==> src/rtl/multicycle_control_pkg.sv <==
// ----------------------------------------------------------------------------
// mips_ctrl_pkg
// Shared definitions for the multicycle MIPS control unit:
//   - OPW / ALUOPW widths
//   - FSM state encoding (4-bit binary, codes 10..15 unreachable)
//   - opcode class enum produced by ctrl_opclass_decode
//   - opcode constants, ALUOp codes and datapath mux select codes
// ----------------------------------------------------------------------------
package mips_ctrl_pkg;

    localparam int OPW    = 6;
    localparam int ALUOPW = 4;

    typedef enum logic [3:0] {
        ST_FETCH   = 4'd0,
        ST_DECODE  = 4'd1,
        ST_EXEC    = 4'd2,
        ST_ALU_WB  = 4'd3,
        ST_ADDR    = 4'd4,
        ST_MEM_RD  = 4'd5,
        ST_LOAD_WB = 4'd6,
        ST_MEM_WR  = 4'd7,
        ST_BRANCH  = 4'd8,
        ST_JUMP    = 4'd9
    } state_t;

    typedef enum logic [3:0] {
        CL_ILLEGAL = 4'd0,
        CL_RTYPE   = 4'd1,
        CL_IMM     = 4'd2,
        CL_LOAD    = 4'd3,
        CL_STORE   = 4'd4,
        CL_BEQ     = 4'd5,
        CL_BNE     = 4'd6,
        CL_J       = 4'd7,
        CL_JAL     = 4'd8
    } opclass_t;

    // Opcodes (IR[31:26])
    localparam logic [OPW-1:0] OP_RTYPE = 6'd0;
    localparam logic [OPW-1:0] OP_J     = 6'd2;
    localparam logic [OPW-1:0] OP_JAL   = 6'd3;
    localparam logic [OPW-1:0] OP_BEQ   = 6'd4;
    localparam logic [OPW-1:0] OP_BNE   = 6'd5;
    localparam logic [OPW-1:0] OP_ADDI  = 6'd8;
    localparam logic [OPW-1:0] OP_SLTI  = 6'd10;
    localparam logic [OPW-1:0] OP_SLTIU = 6'd11;
    localparam logic [OPW-1:0] OP_ANDI  = 6'd12;
    localparam logic [OPW-1:0] OP_ORI   = 6'd13;
    localparam logic [OPW-1:0] OP_XORI  = 6'd14;
    localparam logic [OPW-1:0] OP_LUI   = 6'd15;
    localparam logic [OPW-1:0] OP_LW    = 6'd35;
    localparam logic [OPW-1:0] OP_SW    = 6'd43;

    // ALUOp codes
    localparam logic [ALUOPW-1:0] ALUOP_PCADD = 4'd0;
    localparam logic [ALUOPW-1:0] ALUOP_ADDI  = 4'd1;
    localparam logic [ALUOPW-1:0] ALUOP_ANDI  = 4'd2;
    localparam logic [ALUOPW-1:0] ALUOP_ORI   = 4'd3;
    localparam logic [ALUOPW-1:0] ALUOP_XORI  = 4'd4;
    localparam logic [ALUOPW-1:0] ALUOP_BEQ   = 4'd5;
    localparam logic [ALUOPW-1:0] ALUOP_BNE   = 4'd6;
    localparam logic [ALUOPW-1:0] ALUOP_SLTI  = 4'd7;
    localparam logic [ALUOPW-1:0] ALUOP_SLTIU = 4'd8;
    localparam logic [ALUOPW-1:0] ALUOP_LUI   = 4'd9;
    localparam logic [ALUOPW-1:0] ALUOP_LW    = 4'd10;
    localparam logic [ALUOPW-1:0] ALUOP_SW    = 4'd11;
    localparam logic [ALUOPW-1:0] ALUOP_J     = 4'd12;
    localparam logic [ALUOPW-1:0] ALUOP_JAL   = 4'd13;
    localparam logic [ALUOPW-1:0] ALUOP_R     = 4'd15;

    // Datapath mux selects
    localparam logic       IORD_PC      = 1'b0;
    localparam logic       IORD_ALUOUT  = 1'b1;
    localparam logic [1:0] REGDST_RT    = 2'd0;
    localparam logic [1:0] REGDST_RD    = 2'd1;
    localparam logic [1:0] REGDST_RA    = 2'd2;
    localparam logic [1:0] MTR_ALUOUT   = 2'd0;
    localparam logic [1:0] MTR_MDR      = 2'd1;
    localparam logic [1:0] MTR_PC       = 2'd2;
    localparam logic       SRCA_PC      = 1'b0;
    localparam logic       SRCA_A       = 1'b1;
    localparam logic [1:0] SRCB_B       = 2'd0;
    localparam logic [1:0] SRCB_FOUR    = 2'd1;
    localparam logic [1:0] SRCB_IMM     = 2'd2;
    localparam logic [1:0] SRCB_IMMSH2  = 2'd3;
    localparam logic [1:0] PCSRC_ALU    = 2'd0;
    localparam logic [1:0] PCSRC_ALUOUT = 2'd1;
    localparam logic [1:0] PCSRC_JUMP   = 2'd2;

endpackage

==> src/rtl/multicycle_control_if.sv <==
// ----------------------------------------------------------------------------
// multicycle_control_if
// Control <-> datapath bundle for the multicycle MIPS control unit.
//   master : the control FSM (drives all enables/selects, reads opcode,
//            zero and mem_ready)
//   slave  : the datapath side (drives opcode, zero, mem_ready)
// Signals:
//   opcode[5:0], zero, mem_ready                        datapath -> control
//   pc_write, ir_write, i_or_d, mem_read, mem_write,
//   reg_dst[1:0], mem_to_reg[1:0], reg_write, alu_src_a,
//   alu_src_b[1:0], alu_op[3:0], pc_source[1:0],
//   illegal, state_o[3:0]                               control -> datapath
// ----------------------------------------------------------------------------
interface multicycle_control_if;
    import mips_ctrl_pkg::*;

    logic [OPW-1:0]    opcode;
    logic              zero;
    logic              mem_ready;

    logic              pc_write;
    logic              ir_write;
    logic              i_or_d;
    logic              mem_read;
    logic              mem_write;
    logic [1:0]        reg_dst;
    logic [1:0]        mem_to_reg;
    logic              reg_write;
    logic              alu_src_a;
    logic [1:0]        alu_src_b;
    logic [ALUOPW-1:0] alu_op;
    logic [1:0]        pc_source;
    logic              illegal;
    logic [3:0]        state_o;

    modport master (
        input  opcode, zero, mem_ready,
        output pc_write, ir_write, i_or_d, mem_read, mem_write,
               reg_dst, mem_to_reg, reg_write, alu_src_a, alu_src_b,
               alu_op, pc_source, illegal, state_o
    );

    modport slave (
        output opcode, zero, mem_ready,
        input  pc_write, ir_write, i_or_d, mem_read, mem_write,
               reg_dst, mem_to_reg, reg_write, alu_src_a, alu_src_b,
               alu_op, pc_source, illegal, state_o
    );

endinterface

==> src/rtl/multicycle_control_opclass_decode.sv <==
// ----------------------------------------------------------------------------
// ctrl_opclass_decode
// Pure combinational opcode decoder: maps an opcode to its instruction class
// (which selects the FSM path) and to the ALUOp used in the execute states.
// Ports:
//   i_op     in  OPW     opcode to decode
//   o_class  out 4       opclass_t, CL_ILLEGAL for unknown opcodes
//   o_aluOp  out ALUOPW  ALUOp for this opcode (0 for illegal)
// ----------------------------------------------------------------------------
module ctrl_opclass_decode
    import mips_ctrl_pkg::*;
(
    input  logic [OPW-1:0]    i_op,
    output opclass_t          o_class,
    output logic [ALUOPW-1:0] o_aluOp
);

    always_comb begin
        o_class = CL_ILLEGAL;
        o_aluOp = ALUOP_PCADD;
        case (i_op)
            OP_RTYPE: begin o_class = CL_RTYPE; o_aluOp = ALUOP_R;     end
            OP_ADDI:  begin o_class = CL_IMM;   o_aluOp = ALUOP_ADDI;  end
            OP_ANDI:  begin o_class = CL_IMM;   o_aluOp = ALUOP_ANDI;  end
            OP_ORI:   begin o_class = CL_IMM;   o_aluOp = ALUOP_ORI;   end
            OP_XORI:  begin o_class = CL_IMM;   o_aluOp = ALUOP_XORI;  end
            OP_SLTI:  begin o_class = CL_IMM;   o_aluOp = ALUOP_SLTI;  end
            OP_SLTIU: begin o_class = CL_IMM;   o_aluOp = ALUOP_SLTIU; end
            OP_LUI:   begin o_class = CL_IMM;   o_aluOp = ALUOP_LUI;   end
            OP_LW:    begin o_class = CL_LOAD;  o_aluOp = ALUOP_LW;    end
            OP_SW:    begin o_class = CL_STORE; o_aluOp = ALUOP_SW;    end
            OP_BEQ:   begin o_class = CL_BEQ;   o_aluOp = ALUOP_BEQ;   end
            OP_BNE:   begin o_class = CL_BNE;   o_aluOp = ALUOP_BNE;   end
            OP_J:     begin o_class = CL_J;     o_aluOp = ALUOP_J;     end
            OP_JAL:   begin o_class = CL_JAL;   o_aluOp = ALUOP_JAL;   end
            default:  ;
        endcase
    end

endmodule

==> src/rtl/multicycle_control.sv <==
// ----------------------------------------------------------------------------
// multicycle_control
// Moore FSM sequencing the multicycle MIPS datapath:
//   FETCH -> DECODE -> class-specific states -> FETCH.
// Outputs are functions of (state, latched opcode); only 'illegal' in DECODE
// and the branch pc_write (from zero) look at live inputs.
// Ports:
//   clk    in  rising-edge clock
//   rst_n  in  asynchronous active-low reset
//   bus    multicycle_control_if.master (opcode/zero/mem_ready in,
//          all datapath enables/selects, illegal and state_o out)
// Build option:
//   MULTICYCLE_CTRL_MEM_WAIT_EN  FETCH, MEM_RD and MEM_WR hold until
//   mem_ready=1; FETCH ir_write/pc_write are gated by mem_ready.
//   Undefined: mem_ready is ignored and memory states last one cycle.
// ----------------------------------------------------------------------------
module multicycle_control
    import mips_ctrl_pkg::*;
(
    input  logic                 clk,
    input  logic                 rst_n,
    multicycle_control_if.master bus
);

    state_t            r_state;
    state_t            w_nextState;
    logic [OPW-1:0]    r_opQ;
    logic              r_run;
    logic [OPW-1:0]    w_decOp;
    opclass_t          w_class;
    logic [ALUOPW-1:0] w_aluOp;
    logic              w_memDone;

`ifdef MULTICYCLE_CTRL_MEM_WAIT_EN
    assign w_memDone = bus.mem_ready;
`else
    logic w_unusedMemReady;
    assign w_unusedMemReady = bus.mem_ready;
    assign w_memDone        = 1'b1;
`endif

    // In DECODE the opcode is not yet latched, so the single decoder looks at
    // the live IR field there and at the latched copy everywhere else.
    assign w_decOp = (r_state == ST_DECODE) ? bus.opcode : r_opQ;

    ctrl_opclass_decode u_decode (
        .i_op    (w_decOp),
        .o_class (w_class),
        .o_aluOp (w_aluOp)
    );

    // r_run holds the FSM (and its outputs) quiet until the first edge after
    // reset is released, so FETCH strobes start cleanly on a clock edge.
    always_ff @(posedge clk or negedge rst_n) begin
        if (!rst_n) begin
            r_state <= ST_FETCH;
            r_opQ   <= '0;
            r_run   <= 1'b0;
        end else begin
            r_run <= 1'b1;
            if (r_run) begin
                r_state <= w_nextState;
                if (r_state == ST_DECODE) begin
                    r_opQ <= bus.opcode;
                end
            end
        end
    end

    always_comb begin
        w_nextState = ST_FETCH;
        case (r_state)
            ST_FETCH:   w_nextState = w_memDone ? ST_DECODE : ST_FETCH;
            ST_DECODE: begin
                case (w_class)
                    CL_RTYPE, CL_IMM:  w_nextState = ST_EXEC;
                    CL_LOAD, CL_STORE: w_nextState = ST_ADDR;
                    CL_BEQ, CL_BNE:    w_nextState = ST_BRANCH;
                    CL_J, CL_JAL:      w_nextState = ST_JUMP;
                    default:           w_nextState = ST_FETCH;
                endcase
            end
            ST_EXEC:    w_nextState = ST_ALU_WB;
            ST_ALU_WB:  w_nextState = ST_FETCH;
            ST_ADDR:    w_nextState = (w_class == CL_LOAD) ? ST_MEM_RD : ST_MEM_WR;
            ST_MEM_RD:  w_nextState = w_memDone ? ST_LOAD_WB : ST_MEM_RD;
            ST_LOAD_WB: w_nextState = ST_FETCH;
            ST_MEM_WR:  w_nextState = w_memDone ? ST_FETCH : ST_MEM_WR;
            ST_BRANCH:  w_nextState = ST_FETCH;
            ST_JUMP:    w_nextState = ST_FETCH;
            default:    w_nextState = ST_FETCH;
        endcase
    end

    // Everything defaults to zero; unreachable state codes and the quiet
    // reset period therefore drive an all-zero control word.
    always_comb begin
        bus.pc_write   = 1'b0;
        bus.ir_write   = 1'b0;
        bus.i_or_d     = IORD_PC;
        bus.mem_read   = 1'b0;
        bus.mem_write  = 1'b0;
        bus.reg_dst    = REGDST_RT;
        bus.mem_to_reg = MTR_ALUOUT;
        bus.reg_write  = 1'b0;
        bus.alu_src_a  = SRCA_PC;
        bus.alu_src_b  = SRCB_B;
        bus.alu_op     = ALUOP_PCADD;
        bus.pc_source  = PCSRC_ALU;
        bus.illegal    = 1'b0;
        bus.state_o    = '0;
        if (r_run) begin
            bus.state_o = r_state;
            case (r_state)
                ST_FETCH: begin
                    bus.mem_read  = 1'b1;
                    bus.ir_write  = w_memDone;
                    bus.pc_write  = w_memDone;
                    bus.alu_src_a = SRCA_PC;
                    bus.alu_src_b = SRCB_FOUR;
                    bus.alu_op    = ALUOP_PCADD;
                    bus.pc_source = PCSRC_ALU;
                end
                ST_DECODE: begin
                    bus.alu_src_a = SRCA_PC;
                    bus.alu_src_b = SRCB_IMMSH2;
                    bus.alu_op    = ALUOP_PCADD;
                    bus.illegal   = (w_class == CL_ILLEGAL);
                end
                ST_EXEC: begin
                    bus.alu_src_a = SRCA_A;
                    bus.alu_src_b = (w_class == CL_RTYPE) ? SRCB_B : SRCB_IMM;
                    bus.alu_op    = w_aluOp;
                end
                ST_ALU_WB: begin
                    bus.reg_write  = 1'b1;
                    bus.reg_dst    = (w_class == CL_RTYPE) ? REGDST_RD : REGDST_RT;
                    bus.mem_to_reg = MTR_ALUOUT;
                end
                ST_ADDR: begin
                    bus.alu_src_a = SRCA_A;
                    bus.alu_src_b = SRCB_IMM;
                    bus.alu_op    = w_aluOp;
                end
                ST_MEM_RD: begin
                    bus.mem_read = 1'b1;
                    bus.i_or_d   = IORD_ALUOUT;
                end
                ST_LOAD_WB: begin
                    bus.reg_write  = 1'b1;
                    bus.reg_dst    = REGDST_RT;
                    bus.mem_to_reg = MTR_MDR;
                end
                ST_MEM_WR: begin
                    bus.mem_write = 1'b1;
                    bus.i_or_d    = IORD_ALUOUT;
                end
                ST_BRANCH: begin
                    bus.alu_src_a = SRCA_A;
                    bus.alu_src_b = SRCB_B;
                    bus.alu_op    = w_aluOp;
                    bus.pc_source = PCSRC_ALUOUT;
                    bus.pc_write  = (w_class == CL_BEQ) ? bus.zero : ~bus.zero;
                end
                ST_JUMP: begin
                    bus.pc_source = PCSRC_JUMP;
                    bus.pc_write  = 1'b1;
                    bus.alu_op    = w_aluOp;
                    // The PC was already advanced in FETCH, so it is the link value.
                    if (w_class == CL_JAL) begin
                        bus.reg_write  = 1'b1;
                        bus.reg_dst    = REGDST_RA;
                        bus.mem_to_reg = MTR_PC;
                    end
                end
                default: begin
                    bus.state_o = '0;
                end
            endcase
        end
    end

endmodule

==> src/flat_wrapper.sv <==
// flat-port wrapper written by rule: the top's interface ports become plain ports
module multicycle_control_flat import mips_ctrl_pkg::*;
  (clk, rst_n, bus_opcode, bus_zero, bus_mem_ready, bus_pc_write, bus_ir_write, bus_i_or_d, bus_mem_read, bus_mem_write, bus_reg_dst, bus_mem_to_reg, bus_reg_write, bus_alu_src_a, bus_alu_src_b, bus_alu_op, bus_pc_source, bus_illegal, bus_state_o);
  multicycle_control_if bus_i ();
  input  logic clk;
  input  logic rst_n;
  input wire logic [$bits(bus_i.opcode)-1:0] bus_opcode;
  input wire logic [$bits(bus_i.zero)-1:0] bus_zero;
  input wire logic [$bits(bus_i.mem_ready)-1:0] bus_mem_ready;
  output wire logic [$bits(bus_i.pc_write)-1:0] bus_pc_write;
  output wire logic [$bits(bus_i.ir_write)-1:0] bus_ir_write;
  output wire logic [$bits(bus_i.i_or_d)-1:0] bus_i_or_d;
  output wire logic [$bits(bus_i.mem_read)-1:0] bus_mem_read;
  output wire logic [$bits(bus_i.mem_write)-1:0] bus_mem_write;
  output wire logic [$bits(bus_i.reg_dst)-1:0] bus_reg_dst;
  output wire logic [$bits(bus_i.mem_to_reg)-1:0] bus_mem_to_reg;
  output wire logic [$bits(bus_i.reg_write)-1:0] bus_reg_write;
  output wire logic [$bits(bus_i.alu_src_a)-1:0] bus_alu_src_a;
  output wire logic [$bits(bus_i.alu_src_b)-1:0] bus_alu_src_b;
  output wire logic [$bits(bus_i.alu_op)-1:0] bus_alu_op;
  output wire logic [$bits(bus_i.pc_source)-1:0] bus_pc_source;
  output wire logic [$bits(bus_i.illegal)-1:0] bus_illegal;
  output wire logic [$bits(bus_i.state_o)-1:0] bus_state_o;
  assign bus_i.opcode = bus_opcode;
  assign bus_i.zero = bus_zero;
  assign bus_i.mem_ready = bus_mem_ready;
  assign bus_pc_write = bus_i.pc_write;
  assign bus_ir_write = bus_i.ir_write;
  assign bus_i_or_d = bus_i.i_or_d;
  assign bus_mem_read = bus_i.mem_read;
  assign bus_mem_write = bus_i.mem_write;
  assign bus_reg_dst = bus_i.reg_dst;
  assign bus_mem_to_reg = bus_i.mem_to_reg;
  assign bus_reg_write = bus_i.reg_write;
  assign bus_alu_src_a = bus_i.alu_src_a;
  assign bus_alu_src_b = bus_i.alu_src_b;
  assign bus_alu_op = bus_i.alu_op;
  assign bus_pc_source = bus_i.pc_source;
  assign bus_illegal = bus_i.illegal;
  assign bus_state_o = bus_i.state_o;
  multicycle_control u_core (.clk(clk), .rst_n(rst_n), .bus(bus_i));
endmodule
==> config.mk <==
export PLATFORM = asap7
export DESIGN_NAME = multicycle_control_flat
export DESIGN_NICKNAME = d
export VERILOG_FILES = /design/src/rtl/multicycle_control_pkg.sv /design/src/rtl/multicycle_control_if.sv /design/src/rtl/multicycle_control_opclass_decode.sv /design/src/rtl/multicycle_control.sv /design/src/flat_wrapper.sv
export SDC_FILE = /design/constraint.sdc
export NUM_CORES = 1
export LEC_CHECK = 0
export BUFFER_PORTS_ARGS = -buffer_cell BUFx3_ASAP7_75t_R
export CAP_MARGIN = 15
export CORE_MARGIN = 1.2
export CORE_UTILIZATION = 60
export CORNER = WC
export DETAILED_ROUTE_END_ITERATION = 8
export PLACE_DENSITY = 0.87
export SYNTH_ARGS = -nofsm -noshare
export SYNTH_HDL_FRONTEND = slang
export SYNTH_SLANG_ARGS = --single-unit
export TNS_END_PERCENT = 1
==> constraint.sdc <==
# times in ps, capacitances in fF
create_clock -name clk -period 1140 [get_ports clk]
set_input_delay 114 -clock clk [delete_from_list [all_inputs] [get_ports clk]]
set_output_delay 114 -clock clk [all_outputs]
set_load 0.5 [all_outputs]
==> impl_metrics.yaml, run 1 <==
synthesis:
  synth_top_area_share_pct: 20.8
  synth_comb_area_leader: "simple AND/OR/NAND/NOR gates"
  ys_seq_area_share_pct: 20.8
  synthTopCellsByArea: "DFFASRHQNx1 (21%), AO21x1 (9.6%), AND3x1 (8.7%)"
  ys_async_sr_fraction_pct: 100
  synth_top_flop_cell: "DFFASRHQNx1"
  synth_compound_area_share_pct: 27.1
  yosys.area_share.simple_pct: 36.5
  synth_cells: 181
  synth-seq-cells: 11
  synthXorXnorAreaFrac_pct: 2.40
  syn-mean-instance-area_um2: 0.111
  syn_area_um2: 20.0
  synth_top_area_cell: "DFFASRHQNx1"
  synth_fa_ha_area_share_pct: 0
  ys_warn_count: 1
  yosysUniqueCellTypes: 31
job:
  max-cap-violations: 0
cells_and_area:
  fin_nets: 221
  drive_gt1_share_pct: 34.8
  final_core_util_pct: 74.3
  diodes: 0
  area_growth_pct: 14.7
sta:
  hold_viol_final: 0
  worstMarginPinSlew_ps: 190
  relSlewSlack_pct: 40.5
  fin_skew_ps: 3.69
  fin_crit_sh_pct: 71.2
  fmaxAchievable_ghz: 1.23
  setup_tns_ps: 0
  setup_ws_ps: 328
  fin_hold_ws_ps: 48.0
  drv_slew: 0
  rsz0062_at_grt: "no"
  finalSetupViolCount: 0
  period_needed_ps: 812
placement:
  gp_congestion: 0.510
  dpl.hpwl_um: 364
  place_ws_ps: 403
  io_buffer_count: 32
clock_network:
  insertion_delay_ps: 58
  cts_max_path_buffers: 2
  h-tree-depth: 1
  clk_pin_slew_ps: 29
  cts_setup_buffers: 0
  numCtsBuffers: 3
  ctsHoldBuffers: 0
  cts-root-buf: "BUFx2"
  cts_tree: "built"
  cts-resized-gates: 0
  numClockSinks: 11
hold_path:
  hold_class: "in -> async"
global_routing:
  grt_pass1_wl_um: 752
  grt_max_degree: 20
  track_usage_pct: 8.40
  grt-ovfl-total: 0
  grt_pass1_vias: 1662
floorplan:
  core_area_um2: 30.9
  die_y_um: 8.18
  start_util_pct: 64.8
  rows: 20
  ios: 34
  die_area_um2: 66.9
  die_w_um: 8.18
route:
  drt_iter0_drc: 60
  via_per_inst: 7.42
  wl_per_cell_um: 1.80
  drc: 0
  drt-total-wl_um: 451
  dr.pass1.iters: 2
  vias: 1855
  ant_nets: 0
power:
  pwr-share-clk_pct: 6.3
  swShare_pct: 46.7
  p_int_w: 0.0000458
  p_switching_w: 0.0000404
  power.total_w: 0.0000865
  vdd_drop_max_mv: 2.73
  p_leak_nw: 290
  combPwrFrac_pct: 70.9
  seq_power_share_pct: 22.8
  power_density_nw_per_um2: 3760
critical_path:
  worst-setup-path-type: "reg -> out"
  worst_setup_path_end_kind: "output pin"
  worstPathArrival_ps: 698
  reg2reg_from: "u_core.r_state[0]"
  start_kind: "flip-flop"
  critPathRequiredTime_ps: 1026
  cp_max_fo: 19
  crit_path_start: "u_core.r_state[0]"
status:
  status: "completed"
==> per-stage QoR <==
stage | instances | instance area, µm²
after floorplan | 192 | 20.5
after global placement | 246 | 22.7
after detailed placement | 246 | 22.7
after CTS | 250 | 23.0
after global routing | 250 | 23.0
final | 250 | 23.0
==> final cells by class <==
| class | count | area [µm²] |
|---|---|---|
| Tie cell | 12 | 0.525 |
| Fill cell | 201 | 7.93 |
| Inverter | 18 | 0.787 |
| Sequential cell | 11 | 4.17 |
| Clock buffer | 4 | 0.292 |
| Tap cell | 40 | 1.17 |
| Timing Repair Buffer | 32 | 2.80 |
| Multi-Input combinational cell | 133 | 13.2 |
==> cells in the final DEF (no fill, tap or decap) <==
cell         synthesis  layout
AND2x2              13      13
AND2x4               1       1
AND3x1              20      20
AND4x1              13      13
AND5x1               2       2
AO21x1              22      22
AO221x1              3       3
AO22x1               2       2
AO32x1               4       4
AO33x2               1       1
AOI21x1              3       3
BUFx2                9       4
BUFx3                5      32
DFFASRHQNx1         11      11
INVx1               18      18
NAND2x1              9       9
NAND2x2              1       1
NOR2x1               6       6
OA211x2              5       5
OA21x2               9       9
OAI21x1              3       3
OR2x2                3       3
OR3x1                4       4
OR3x2                1       1
OR4x1                2       2
OR5x1                3       3
TIEHIx1              1      12
XNOR2x2              1       1
XOR2x2               2       2
==> final timing paths <==
kind                                endpoint  slack [ps]  depth (start not counted)
min reg2reg                  u_core.r_opQ[4]         115                          2
min in group clk             u_core.r_opQ[4]          89                          2
max reg2reg                u_core.r_state[0]         533                          6
max in group asynchronous  u_core.r_state[2]        1074                          1
min                          u_core.r_opQ[1]          48                          1
max                            bus_alu_op[0]         328                          7
==> routing by layer <==
metal,global-route usage (%),wire (µm)
M3,17.2,223
M2,19.0,156
M7,0,0
M6,0,0
M5,2.86,16
M4,1.72,55
==> Yosys cell counts (4+ instances only) <==
library cell / number
AND2x2: 13
AND3x1: 20
AND4x1: 13
AO21x1: 22
AO32x1: 4
BUFx2: 9
BUFx3: 5
DFFASRHQNx1: 11
INVx1: 18
NAND2x1: 9
NOR2x1: 6
OA211x2: 5
OA21x2: 9
OR3x1: 4
==> worst max-delay path, cell delays in order, from the launching register on <==
cell and delay (ps):
DFFASRHQNx1 167, INVx1 126, AND3x1 86, OA21x2 68, AO221x1 49, AO33x2 62
OA211x2 49, BUFx3 28
==> cells by family (layout without fill, tap and decap cells) <==
| kind of cell | Yosys count | in the layout |
|---|---|---|
| AOI/OAI and AO/OA | 52 | 52 |
| xor gates and xnor gates | 3 | 3 |
| buffers and inverters | 36 | 54 |
| DFF | 11 | 11 |
| other | 1 | 12 |
| and+or+nand+nor | 78 | 78 |
==> power by group through the flow <==
stage / logic, W / registers [W] / clock network, W
2_1_floorplan: 0.0000573 / 0.0000163 / 0
3_3_place_gp: 0.0000596 / 0.0000197 / 0
3_5_place_dp: 0.0000606 / 0.0000199 / 0
4_1_cts: 0.0000608 / 0.0000197 / 0.00000550
5_1_grt: 0.0000643 / 0.0000202 / 0.00000592
6_report: 0.0000613 / 0.0000197 / 0.00000545
==> flip-flops by register name, summed over array words and instances, names as in the netlist <==
name            flops
u_core.r_run        1
u_core.r_opQ        6
u_core.r_state      4
(Power assumes the default switching activity.)
==> inputs of run 2 (changes only) <==
- CORE_UTILIZATION: 60 -> 50
- PLACE_DENSITY: 0.87 -> 0.78
- clock period: 1140 -> 660 ps (I/O delays scaled with it)
==> impl_metrics.yaml, run 2 (synthesized netlist as in run 1, its figures left out) <==
sta:
  finalSetupViolCount: 0
  fin_skew_ps: 5.26
  rsz0062_at_grt: "no"
  worstMarginPinSlew_ps: 137
  setup_tns_ps: 0
  drv_slew: 0
  relSlewSlack_pct: 57.2
  fin_hold_ws_ps: 21.8
  fmaxAchievable_ghz: 1.60
  fin_crit_sh_pct: 94.6
  period_needed_ps: 625
  hold_viol_final: 0
critical_path:
  r2r_slack_ps: 143
  reg2reg_from: "u_core.r_run"
  cp_max_fo: 11
  critPathRequiredTime_ps: 594
  worstPathArrival_ps: 559
  worst-setup-path-type: "reg -> out"
  start_kind: "flip-flop"
  crit_path_start: "u_core.r_state[0]"
  worst_setup_path_end_kind: "output pin"
route:
  m4_length_um: 45
  vias: 1831
  drt-total-wl_um: 451
  m2Wirelength_um: 174
  wl_per_cell_um: 1.73
  dr.pass1.iters: 3
  drt_iter0_drc: 70
  ant_nets: 0
  via_per_inst: 7.02
  drc: 0
  dr_wl_m3_um: 215
power:
  p_leak_nw: 299
  p_switching_w: 0.0000699
  combPwrFrac_pct: 74.0
  seq_power_share_pct: 19.7
  pwr-share-clk_pct: 6.3
  vdd_drop_max_mv: 1.95
  swShare_pct: 46.3
  power_density_nw_per_um2: 6380
  p_int_w: 0.0000806
placement:
  gp_congestion: 0.502
  place_area_um2: 23.1
  dpl.hpwl_um: 361
  io_buffer_count: 32
global_routing:
  grt_pass1_wl_um: 741
  grt_pass1_vias: 1628
  grt_max_degree: 17
  grt-ovfl-total: 0
  track_usage_pct: 7.22
clock_network:
  numCtsBuffers: 3
  cts-root-buf: "BUFx2"
  cts_max_path_buffers: 2
  h-tree-depth: 1
  cts_tree: "built"
  insertion_delay_ps: 58
  numClockSinks: 11
  clk_pin_slew_ps: 31
cells_and_area:
  largest_reg_flops: 6
  fin_nets: 228
  top_register: "u_core.r_opQ"
  final_cell_mix: "BUFx3 (32), AO21x1 (22), AND3x1 (19)"
  stdcell_area_um2: 23.6
  top_regs: "u_core.r_opQ x6, u_core.r_state x4, u_core.r_run x1"
  layout_commonest_cell: "BUFx3"
  area_growth_pct: 17.9
  diodes: 0
  fillCellCount: 218
  drive_gt1_share_pct: 37.3
hold_path:
  hold_class: "in -> async"
floorplan:
  die_w_um: 8.73
  die_area_um2: 76.2
  start_util_pct: 53.8
  rows: 22
  core_area_um2: 37.2
  die_y_um: 8.73
  ios: 34
job:
  max-cap-violations: 0
status:
  status: "completed"
[run 2: power by group through the flow]
stage / Clock, W / Combinational [W] / Sequential, W
5_1_grt: 0.0000102 / 0.000117 / 0.0000303
4_1_cts: 0.00000965 / 0.000109 / 0.0000303
2_1_floorplan: 0 / 0.0000987 / 0.0000281
3_5_place_dp: 0 / 0.000109 / 0.0000306
3_3_place_gp: 0 / 0.000108 / 0.0000306
6_report: 0.00000947 / 0.000112 / 0.0000298
[run 2: cell type report]
cell class / instances / area, µm² / area share, %
multi-input cells: 133 / 13.3 / 56.1
flip-flops and latches: 11 / 4.17 / 17.7
repair buffers: 39 / 3.31 / 14.0
well taps: 44 / 1.28 / 5.43
inverters: 18 / 0.787 / 3.33
tie cells: 12 / 0.525 / 2.22
clock buffers: 4 / 0.292 / 1.23
[run 2: per-stage QoR]
step / util [%] / setup slack, ps / cells / power [W]
after CTS: 63.0 / 3.90 / 259 / 0.000149
final: 63.5 / 35.4 / 261 / 0.000151
after floorplan: - / 121 / 192 / 0.000127
after detailed placement: 62.1 / 72.6 / 254 / 0.000139
after global routing: 63.5 / 11.2 / 261 / 0.000158
after global placement: 62.1 / 77.7 / 254 / 0.000138
[run 2: what timing repair did]
item                                   CTS  global route
setup buffers                            0             2
gates resized for setup                  0             1
setup endpoints to repair                0             3
endpoints found under the hold margin    5             0
hold buffers                             1             0
[run 2: metal layers]
layer	global-route usage, %	up-vias	share of wire [%]
M3	13.8	132	48
M6	0	0	0
M1	-	711	-
M2	17.5	969	39
M7	0	-	0
M5	2.16	0	3.3
M4	1.49	19	10
[run 2: critical path: stages, from the launching register on]
cell	delay, ps
DFFASRHQNx1	124
INVx1	76
AND4x1	72
AOI21x1	33
AO21x1	44
OA211x2	63
OA211x2	60
BUFx3	28
[run 2: final timing paths]
check	end	depth (start not counted)
worst min register to register	u_core.r_opQ[4]	2
worst max-delay path	bus_alu_op[1]	7
worst max register to register	u_core.r_state[3]	6
worst min-delay path	u_core.r_opQ[0]	2
min in group clk	u_core.r_opQ[5]	2
max in group asynchronous	u_core.r_run	2
==> inputs of run 3 (changes only) <==
- clock period: 660 -> 560 ps (I/O delays scaled with it)
==> impl_metrics.yaml, run 3 (synthesized netlist as in run 1, its figures left out) <==
status:
  status: "complete, but fails checks"
  violations: "setup timing"
floorplan:
  start_util_pct: 53.8
  die_y_um: 8.73
  ios: 34
  die_area_um2: 76.2
  rows: 22
  core_area_um2: 37.2
  die_w_um: 8.73
cells_and_area:
  layout_commonest_cell: "BUFx3"
  drive_gt1_share_pct: 43.8
  area_growth_pct: 27.7
  final_cell_mix: "BUFx3 (37), AO21x1 (21), AND3x1 (19), BUFx2 (19), INVx1 (16)"
  diodes: 0
  fillCellCount: 207
  largest_reg_flops: 6
  final_core_util_pct: 68.8
  top_register: "u_core.r_opQ"
  top_regs: "u_core.r_opQ x6, u_core.r_state x4, u_core.r_run x1"
  fin_nets: 246
  final_cells: 279
placement:
  dpl.hpwl_um: 370
  place_ws_ps: 30.8
  io_buffer_count: 32
  gp_congestion: 0.511
  place_inst: 260
critical_path:
  worst_setup_path_end_kind: "output pin"
  r2r_cells: 7
  r2r_slack_ps: 109
  worstPathArrival_ps: 511
  worst-setup-path-type: "reg -> out"
  r2r_end: "u_core.r_opQ[5]"
  start_kind: "flip-flop"
  critPathRequiredTime_ps: 504
  cp_max_fo: 6
  reg2reg_from: "u_core.r_run"
route:
  via_per_inst: 6.95
  drt_iter0_drc: 74
  drc: 0
  wl_per_cell_um: 1.77
  vias: 1940
  drt-total-wl_um: 493
  ant_nets: 0
  dr.pass1.iters: 3
global_routing:
  grt_max_degree: 17
  grt-ovfl-total: 0
  track_usage_pct: 8.00
  grt_pass1_vias: 1786
  grt_pass1_wl_um: 820
clock_network:
  cts_max_path_buffers: 2
  clk_pin_slew_ps: 33
  numCtsBuffers: 3
  insertion_delay_ps: 59
  cts-root-buf: "BUFx2"
  cts_tree: "built"
  numClockSinks: 11
  h-tree-depth: 1
sta:
  setup_ws_ps: -7.50
  relSlewSlack_pct: 68.6
  rsz0062_at_grt: "yes"
  finalSetupViolCount: 5
  fin_skew_ps: 4.35
  fmaxAchievable_ghz: 1.76
  fin_hold_ws_ps: 11.0
  worstMarginPinSlew_ps: 100
  fin_crit_sh_pct: 101
  hold_viol_final: 0
  period_needed_ps: 567
  drv_slew: 0
power:
  power_density_nw_per_um2: 8130
  p_leak_nw: 334
  power.total_w: 0.000208
  vdd_drop_max_mv: 2.78
job:
  max-cap-violations: 0
hold_path:
  hold_class: "in -> async"
[run 3: changes by cell type in the layout (fill, tap and decap cells not counted), sizes merged]
cell,delta
BUF,+17
OR3,+1
[run 3: worst max-delay path, stage by stage, from the launching register on]
cell and delay (ps):
DFFASRHQNx1 113, NAND2x2 33, OR3x2 73, OR3x1 50, AO21x1 36, OA211x2 60, OA211x2 57, BUFx3 28
[run 3: how the worst max path moves through the flow]
stage / cells past startpoint / start / slack [ps] / end
CTS: 7 / u_core.r_state[3] / -6 / bus_alu_op[1]
finish: 7 / u_core.r_state[3] / -7 / bus_alu_op[1]
detailed placement: 8 / u_core.r_state[0] / 31 / bus_alu_op[1]
global placement: 8 / u_core.r_state[0] / 38 / bus_alu_op[1]
global route: 9 / u_core.r_state[3] / -26 / bus_alu_op[3]
floorplan: 9 / u_core.r_state[3] / 31 / bus_alu_op[1]
[run 3: what timing repair did]
action,CTS,global route
setup buffers,10,3
cloned,1,0
gates resized for setup,10,2
hold buffers,1,0
pin swaps,12,7
setup endpoints to repair,11,7
hold endpoints to repair,11,0
[run 3: layout make-up]
type	instances	area [µm²]	share of cell area, %
Tie cell	12	0.525	2.05
Sequential cell	11	4.17	16.3
Clock buffer	4	0.423	1.65
Multi-Input combinational cell	134	13.5	52.9
Tap cell	44	1.28	5.01
Timing Repair Buffer	56	4.84	18.9
Inverter	18	0.816	3.19
[run 3: routing by layer]
metal  vias to the layer above  GRT usage [%]  wire (µm)
M1                         749              -          -
M2                         993           19.2        178
M3                         174           15.4        238
M4                          24           1.65         56
M5                           0           2.55         20
M6                           0              0          0
M7                           -              0          0
[run 3: power by group]
| group | internal [W] | switching [W] |
|---|---|---|
| clock | 0.0000101 | 0.00000601 |
| combinational | 0.0000805 | 0.0000766 |
| sequential | 0.0000260 | 0.00000850 |
[run 3: stage by stage]
stage               TNS (ps)  area (µm²)
global route            -115        25.6
detailed placement         0        23.5
global placement           0        23.5
finish                 -20.6        25.6
floorplan                  0        20.5
CTS                    -12.0        25.3
